==> config.mk <==
export PLATFORM = asap7
export DESIGN_NAME = muldiv_unit
export DESIGN_NICKNAME = d
export VERILOG_FILES = /design/src/rtl/muldiv_unit.sv
export SDC_FILE = /design/constraint.sdc
export NUM_CORES = 1
export LEC_CHECK = 0
export ABC_AREA = 1
export BUFFER_PORTS_ARGS = -buffer_cell BUFx2_ASAP7_75t_R
export CAP_MARGIN = 20
export CORE_MARGIN = 1
export CORE_UTILIZATION = 30
export CORNER = TC
export CTS_CLUSTER_DIAMETER = 25
export DETAILED_ROUTE_END_ITERATION = 8
export PLACE_DENSITY = 0.52
export SLEW_MARGIN = 20
export SYNTH_ARGS = -nofsm -noshare
export SYNTH_HDL_FRONTEND = slang
export SYNTH_SLANG_ARGS = --single-unit
==> constraint.sdc <==
# times in ps, capacitances in fF
create_clock -name clock -period 650 [get_ports clock]
set_input_delay 0 -clock clock [delete_from_list [all_inputs] [get_ports clock]]
set_output_delay 0 -clock clock [all_outputs]
set_load 0.5 [all_outputs]
==> src/rtl/muldiv_unit.sv <==
// muldiv_unit: iterative multiply/divide unit with architectural HI/LO registers.
// One result bit is produced per cycle. A single 2*WIDTH shift register holds
// the multiply accumulator or the divide remainder/quotient pair. A final FIX
// cycle applies the sign corrections before anything reaches hi/lo.

module muldiv_unit #(
    parameter int WIDTH = 32
) (
    input  logic             clock,
    input  logic             reset_n,
    input  logic             start,
    input  logic [2:0]       md_op,
    input  logic [WIDTH-1:0] a,
    input  logic [WIDTH-1:0] b,
    output logic             busy,
    output logic             done,
    output logic             div_by_zero,
    output logic [WIDTH-1:0] hi,
    output logic [WIDTH-1:0] lo
);

    localparam int CW = $clog2(WIDTH + 1);

    typedef enum logic [1:0] {
        IDLE = 2'd0,
        RUN  = 2'd1,
        FIX  = 2'd2
    } state_t;

    state_t               state;
    logic                 is_div;
    logic                 neg_q;
    logic                 neg_r;
    logic                 b_zero;
    logic [WIDTH-1:0]     orig_a;
    logic [WIDTH-1:0]     operand_b;
    logic [2*WIDTH-1:0]   acc;
    logic [CW-1:0]        count;

    // Operand magnitudes and sign information for the accept edge
    logic                 op_signed;
    logic [WIDTH-1:0]     mag_a;
    logic [WIDTH-1:0]     mag_b;

    // One-step datapath values for multiply and divide
    logic [WIDTH:0]       mul_sum;
    logic [2*WIDTH-1:0]   mul_next;
    logic [WIDTH:0]       div_shift;
    logic [WIDTH:0]       div_diff;
    logic                 div_ge;
    logic [2*WIDTH-1:0]   div_next;

    // Sign-corrected results presented at the FIX edge
    logic [2*WIDTH-1:0]   prod_fix;
    logic [WIDTH-1:0]     quot_fix;
    logic [WIDTH-1:0]     rem_fix;

    // Signed ops work on magnitudes; the most-negative value maps onto itself,
    // which reads correctly as 2^(WIDTH-1) once treated as unsigned.
    always_comb begin
        op_signed = ~md_op[2] & ~md_op[0];
        mag_a     = (op_signed && a[WIDTH-1]) ? (~a + 1'b1) : a;
        mag_b     = (op_signed && b[WIDTH-1]) ? (~b + 1'b1) : b;
    end

    // Single iteration of shift-add multiply and restoring divide.
    // Multiply: upper half accumulates, lower half holds the multiplier and
    // shifts out LSB-first. Divide: upper half is the remainder, lower half
    // shifts dividend bits out MSB-first and quotient bits in at the bottom.
    // Because remainder < divisor, the trial difference's top bit is exactly
    // the borrow, so it doubles as the "remainder >= divisor" test.
    always_comb begin
        mul_sum   = {1'b0, acc[2*WIDTH-1:WIDTH]}
                  + (acc[0] ? {1'b0, operand_b} : {(WIDTH+1){1'b0}});
        mul_next  = {mul_sum, acc[WIDTH-1:1]};
        div_shift = {acc[2*WIDTH-1:WIDTH], acc[WIDTH-1]};
        div_diff  = div_shift - {1'b0, operand_b};
        div_ge    = ~div_diff[WIDTH];
        div_next  = {(div_ge ? div_diff[WIDTH-1:0] : div_shift[WIDTH-1:0]),
                     acc[WIDTH-2:0], div_ge};
    end

    // Final sign fix-up of product, quotient and remainder
    always_comb begin
        prod_fix = neg_q ? (~acc + 1'b1) : acc;
        quot_fix = neg_q ? (~acc[WIDTH-1:0] + 1'b1) : acc[WIDTH-1:0];
        rem_fix  = neg_r ? (~acc[2*WIDTH-1:WIDTH] + 1'b1) : acc[2*WIDTH-1:WIDTH];
    end

    // Control FSM with registered outputs; hi/lo only change at MTHI/MTLO
    // accept or at the FIX edge so intermediate iterations are never visible.
    always_ff @(posedge clock or negedge reset_n) begin
        if (!reset_n) begin
            state       <= IDLE;
            busy        <= 1'b0;
            done        <= 1'b0;
            div_by_zero <= 1'b0;
            hi          <= '0;
            lo          <= '0;
            is_div      <= 1'b0;
            neg_q       <= 1'b0;
            neg_r       <= 1'b0;
            b_zero      <= 1'b0;
            orig_a      <= '0;
            operand_b   <= '0;
            acc         <= '0;
            count       <= '0;
        end else begin
            done <= 1'b0;
            case (state)
                IDLE: begin
                    if (start) begin
                        case (md_op)
                            3'b100: begin
                                hi          <= a;
                                done        <= 1'b1;
                                div_by_zero <= 1'b0;
                            end
                            3'b101: begin
                                lo          <= a;
                                done        <= 1'b1;
                                div_by_zero <= 1'b0;
                            end
                            3'b000, 3'b001, 3'b010, 3'b011: begin
                                is_div    <= md_op[1];
                                neg_q     <= op_signed & (a[WIDTH-1] ^ b[WIDTH-1]);
                                neg_r     <= op_signed & a[WIDTH-1];
                                b_zero    <= (b == '0);
                                orig_a    <= a;
                                operand_b <= mag_b;
                                acc       <= {{WIDTH{1'b0}}, mag_a};
                                count     <= CW'(WIDTH);
                                busy      <= 1'b1;
                                state     <= RUN;
                            end
                            default: begin
                                state <= IDLE;
                            end
                        endcase
                    end
                end
                RUN: begin
                    acc   <= is_div ? div_next : mul_next;
                    count <= count - 1'b1;
                    if (count == CW'(1)) begin
                        state <= FIX;
                    end
                end
                FIX: begin
                    if (is_div) begin
                        if (b_zero) begin
                            hi          <= orig_a;
                            lo          <= '1;
                            div_by_zero <= 1'b1;
                        end else begin
                            hi          <= rem_fix;
                            lo          <= quot_fix;
                            div_by_zero <= 1'b0;
                        end
                    end else begin
                        hi          <= prod_fix[2*WIDTH-1:WIDTH];
                        lo          <= prod_fix[WIDTH-1:0];
                        div_by_zero <= 1'b0;
                    end
                    done  <= 1'b1;
                    busy  <= 1'b0;
                    state <= IDLE;
                end
                default: begin
                    state <= IDLE;
                    busy  <= 1'b0;
                end
            endcase
        end
    end

endmodule

-- After elaboration in Yosys (flattened, before gate mapping)
Index checks and enable logic that the tools add are counted.
- register bits: 207
- output and inout bits: 67
- logic and storage cells: 105
- add/subtract/negate cells: 8
- equal/unequal tests: 15
- muxes and demuxes: 39
- bitwise logic cells: 13
- reductions and logical operators: 16
- operators by type and width (cell ; number):
    $mux W32 ; 14
    $mux W64 ; 4
    $add A32 B1 Y32 const B ; 4
    $not A32 Y32 ; 4
    $pmux W32 S2 ; 2
    $pmux W64 S2 ; 1
    $add A64 B1 Y64 const B ; 1
    $not A64 Y64 ; 1
    $add A32 B32 Y33 ; 1
    $sub A33 B32 Y33 ; 1
    $logic_not A32 Y1 ; 1
    $reduce_and A3 Y1 ; 7
    $mux W6 ; 2
    $pmux W6 S2 ; 1
    $mux W1 ; 8
    $ne A2 B2 Y1 const B ; 4
    $pmux W2 S2 ; 2
    $eq A3 B2 Y1 const B ; 2
    $eq A3 B3 Y1 const B ; 2
    $eq A6 B1 Y1 const B ; 1
    $ne A2 B1 Y1 const B ; 3
    $pmux W1 S2 ; 3
    $sub A6 B1 Y6 const B ; 1
    $mux W2 ; 2
    other kinds (12) ; 19

-- Longest topological paths before layout
- depth after elaboration: 7
- depth in mapped cells: 15
- depth with buffers taken out: 15

-- Least setup slack after synthesis
OpenSTA, ideal clock, no wires.
- kind: flip-flop to flip-flop
- start point: register acc[31]
- end point: register acc[33]
- setup time: 24.9 ps
- arrival time: 413.7 ps
- required time: 625.1 ps
- slack: 211.4 ps
- stages on the path, launching flop included: 15
- path buffers: 1
- clock period less this slack: 438.6 ps
- cell sequence: DFFASRHQNx1 -> INVx1 -> NOR2x1 -> FAx1 -> INVx1 -> NOR2x1 -> OAI21x1 -> OAI21x1 -> NAND2x1 -> AOI21x1 -> OAI21x1 -> NAND2x2 -> BUFx8 -> AOI211x1 -> OAI21x1
- cells in the longest elaborated chain, start to end: 4
- RTL lines (element ; line ; text):
    start, declared ; 37 ; logic [2*WIDTH-1:0] acc;
    start signal, assigned ; 131 ; acc <= {{WIDTH{1'b0}}, mag_a};
    start signal, assigned ; 143 ; acc <= is_div ? div_next : mul_next;
    $sub A33 B32 Y33 ; 77 ; div_diff = div_shift - {1'b0, operand_b};
    $mux W32 ; 79 ; div_next = {(div_ge ? div_diff[WIDTH-1:0] : div_shift[WIDTH-1:0]),
    $mux W64 ; 143 ;
    $pmux W64 S2 ; 110 ; case (state)
Every way passes these cells.
A chain may end at the register's enable or synchronous reset.

-- Worst setup path in the final report
- start point: register acc[31]
- end point: register acc[52]
The elaborated chain is that of the path after synthesis.

==> flow_metrics.py <==
metrics = {
    "floorplanning": {
        "die_y_um": 36.5,
        "start_util_pct": 30.2,
        "die_area_mm2": 0.00133,
        "coreArea_mm2": 0.00118,
        "rows": 127,
        "die_x_um": 36.5,
        "io_pins": 137,
    },
    "drt": {
        "vias": 30100,
        "drt-initial-drc-count": 484,
        "drt-total-wl_um": 11900,
        "drc": 0,
        "ant_nets": 0,
        "viasPerCell": 7.57,
        "post_drt_wl_per_cell_um": 2.98,
        "wl_m4_um": 1280,
        "first_pass_iters": 4,
        "wl_m2_um": 4970,
        "wl_m3_um": 5450,
    },
    "grt": {
        "grt_use_total_pct": 10.5,
        "grtUsagem4_pct": 3.03,
        "grt_pass1_wl_um": 16800,
        "grt.busiest_layer": "M2",
        "grt-ovfl-total": 0,
        "grt_util_m2_pct": 26.9,
        "grt_start_max_net_pins": 114,
        "grt_pass1_vias": 25800,
        "grt_use_m3_pct": 20.3,
    },
    "timing": {
        "worstMarginPinSlew_ps": 255,
        "hold_viol": 0,
        "fmax_mhz": 1870,
        "final-max-slew-violation-count": 0,
        "fin_setup_tns_ps": 0,
        "fin_hold_ws_ps": 4.71,
        "max_slew_margin_pct": 20.3,
        "post-route-min-period_ps": 536,
        "clock_skew_ps": 12.3,
        "setup_viol": 0,
        "finalCritPeriodShare_pct": 82.5,
        "rsz0062_at_grt": "false",
    },
    "setup_path": {
        "slowest_delay_ps": 84,
        "cp_slowest_cell": "DFFASRHQNx1",
        "cp-end-kind": "flip-flop",
        "critPathLaunchType": "flip-flop",
        "critPathRequiredTime_ps": 731,
        "path_common_cell": "OAI21x1",
        "path_class": "reg -> reg",
        "path_cells": "INVx1, NOR2x1, FAx1, INVx1, NOR2x1, OAI21x1, OAI21x1, NAND2x1, AOI21x1, OAI21x1, NAND2x2, BUFx6f, BUFx3, AOI21x1, AOI21x1, OAI21x1",
        "worstPathArrival_ps": 617,
        "cp_max_fo": 25,
    },
    "clocking": {
        "cts.root.buffer_cell": "BUFx8",
        "clk_pin_slew_worst_paths_ps": 17,
        "clockBufferDepth": 3,
        "worstSkewPairLatency_ps": 91,
        "numCtsBuffers": 16,
        "cts_tree": "done",
        "cts_max_level": 1,
        "cts.sinks": 207,
    },
    "power": {
        "p_leak_uw": 0.334,
        "ir_drop_mv": 3.22,
        "power.total_uw": 3240,
        "power_density_mw_per_mm2": 8050,
    },
    "placement": {
        "place_hpwl_um": 9210,
        "io_buffers": 136,
        "dp.cells": 3660,
        "gp_congestion": 0.632,
    },
    "synthesis": {
        "ys_warn_count": 1,
        "synth_cell_type_count": 42,
        "synth.avg_cell_area_um2": 0.113,
        "ys_seq_area_share_pct": 22.0,
        "synth_cells": 3148,
        "synth-seq-cells": 207,
        "synthesis.area_um2": 357,
    },
    "final_layout": {
        "register_area_um2": 78.5,
        "fin_util_pct": 34.1,
        "fill_cells": 6099,
        "finalNonFillerCells": 3980,
        "n_antenna_cell": 0,
        "final_nets": 3724,
        "drive_gt1_share_pct": 26.5,
        "multi_input_area_um2": 243,
        "synthToLayoutAreaGrowth_pct": 12.9,
    },
    "hold_path": {
        "min_path_type": "in -> reg",
    },
    "run_status": {
        "outcome": "complete, no violations",
    },
    "flow_run": {
        "maxCapViolations": 0,
    },
}
-- routing by layer --
layer | vias to the layer above | part of all wire (%)
M5 | 0 | 1.3
M1 | 11000 | -
M4 | 124 | 11
M6 | 0 | 0
M3 | 1805 | 46
M2 | 17200 | 42
M7 | - | 0
-- power by group --
group / internal, uW / switching, uW / total, uW
clock: 183 / 169 / 352
combinational: 874 / 1400 / 2280
sequential: 424 / 186 / 610
-- critical path, delay by kind of cell, from the launching register on --
family                     cells  cell delay, ps
AOI/OAI and AO/OA              7             118
adders and majority gates      1              46
buffers and inverters          4             161
DFF                            1              84
and+or+nand+nor                4             111
-- Yosys cell counts, drive strengths merged --
master | count | area [um^2]
NAND2 | 334 | 29.8
BUF | 191 | 16.7
AND5 | 1 | 0.117
OR3 | 58 | 5.07
AO32 | 1 | 0.117
NOR2 | 411 | 36.5
OAI22 | 3 | 0.437
OR4 | 11 | 1.12
OR2 | 9 | 0.787
TIEHI | 1 | 0.0437
OA211 | 4 | 0.467
AND3 | 78 | 6.82
NOR3 | 20 | 3.21
XNOR2 | 25 | 4.01
AND2 | 118 | 10.3
OA22 | 9 | 1.31
OA21 | 131 | 13.4
AOI21 | 270 | 31.5
OAI21 | 272 | 31.7
OA31 | 1 | 0.219
AOI211 | 10 | 1.75
AO21 | 342 | 29.9
DFFASRHQN | 207 | 78.5
XOR2 | 128 | 20.5
INV | 418 | 18.5
AOI22 | 37 | 5.39
FA | 2 | 0.408
NAND3 | 36 | 5.77
MAJ | 1 | 0.131
AND4 | 18 | 1.87
OR5 | 1 | 0.117
-- what timing repair did --
action	in CTS	in global routing
hold buffers	287	0
setup buffers	0	0
endpoints found under the hold margin	296	0
-- kinds of logic (layout without fill, tap and decap cells) --
family | count (synthesis) | in the layout | share of synthesized area (%)
adders and majority gates | 3 | 3 | 0.151
xor gates and xnor gates | 153 | 153 | 6.88
and+or+nand+nor | 1095 | 1095 | 28.5
other | 1 | 207 | 0.0123
AOI/OAI and AO/OA | 1080 | 1080 | 32.6
buffers and inverters | 609 | 917 | 9.88
DFF | 207 | 207 | 22.0
-- layout by cell type (no fill, tap or decap), types with 16 or more instances in the layout --
master       synthesis  final
TIEHIx1              1    207
AOI22x1             37     37
DFFASRHQNx1        207    207
OR3x1               58     58
XNOR2x2             25     25
INVx1              401    397
BUFx3               22     32
NOR3x1              20     20
AO21x1             342    341
OAI21x1            272    272
INVx2               16     18
NOR2x1             401    401
NAND2x1            324    324
BUFx2              136    422
XOR2x2             128    128
AND2x2             118    118
AND4x1              16     16
AOI21x1            270    270
NAND3x1             36     36
OA21x2             131    131
AND3x1              78     78
-- sequential cells by signal (all words and copies together) (netlist names), 2 cells and up --
name and count:
lo 32, operand_b 32, orig_a 32, count 6, state 2, hi 32
acc 64
-- through the flow --
step | area, um^2 | setup slack [ps]
3_3_place_gp | 373 | 122
4_1_cts | 400 | 117
2_1_floorplan | 366 | 211
6_report | 402 | 114
3_5_place_dp | 373 | 120
5_1_grt | 402 | 91.0
-- path summary, 6_finish.rpt --
kind | startpoint | endpoint | slack [ps] | cells past startpoint
max in group asynchronous | reset_n | operand_b[13] | 508 | 8
max | acc[31] | acc[52] | 114 | 16
max reg2reg | acc[31] | acc[52] | 114 | 16
min | b[0] | operand_b[0] | 5 | 6
min in group asynchronous | reset_n | count[3] | 11 | 7
min reg2reg | lo[17] | lo[17] | 58 | 1
-- cell type report --
type                    instances  area share, %
inverters                     418           4.63
repair buffers                471           9.36
tie cells                     207           2.25
well taps                     318           2.30
flip-flops and latches        207           19.5
clock buffers                  20           1.35
multi-input cells            2331           60.3
clock inverters                 8          0.268
(Power assumes the default switching activity.)
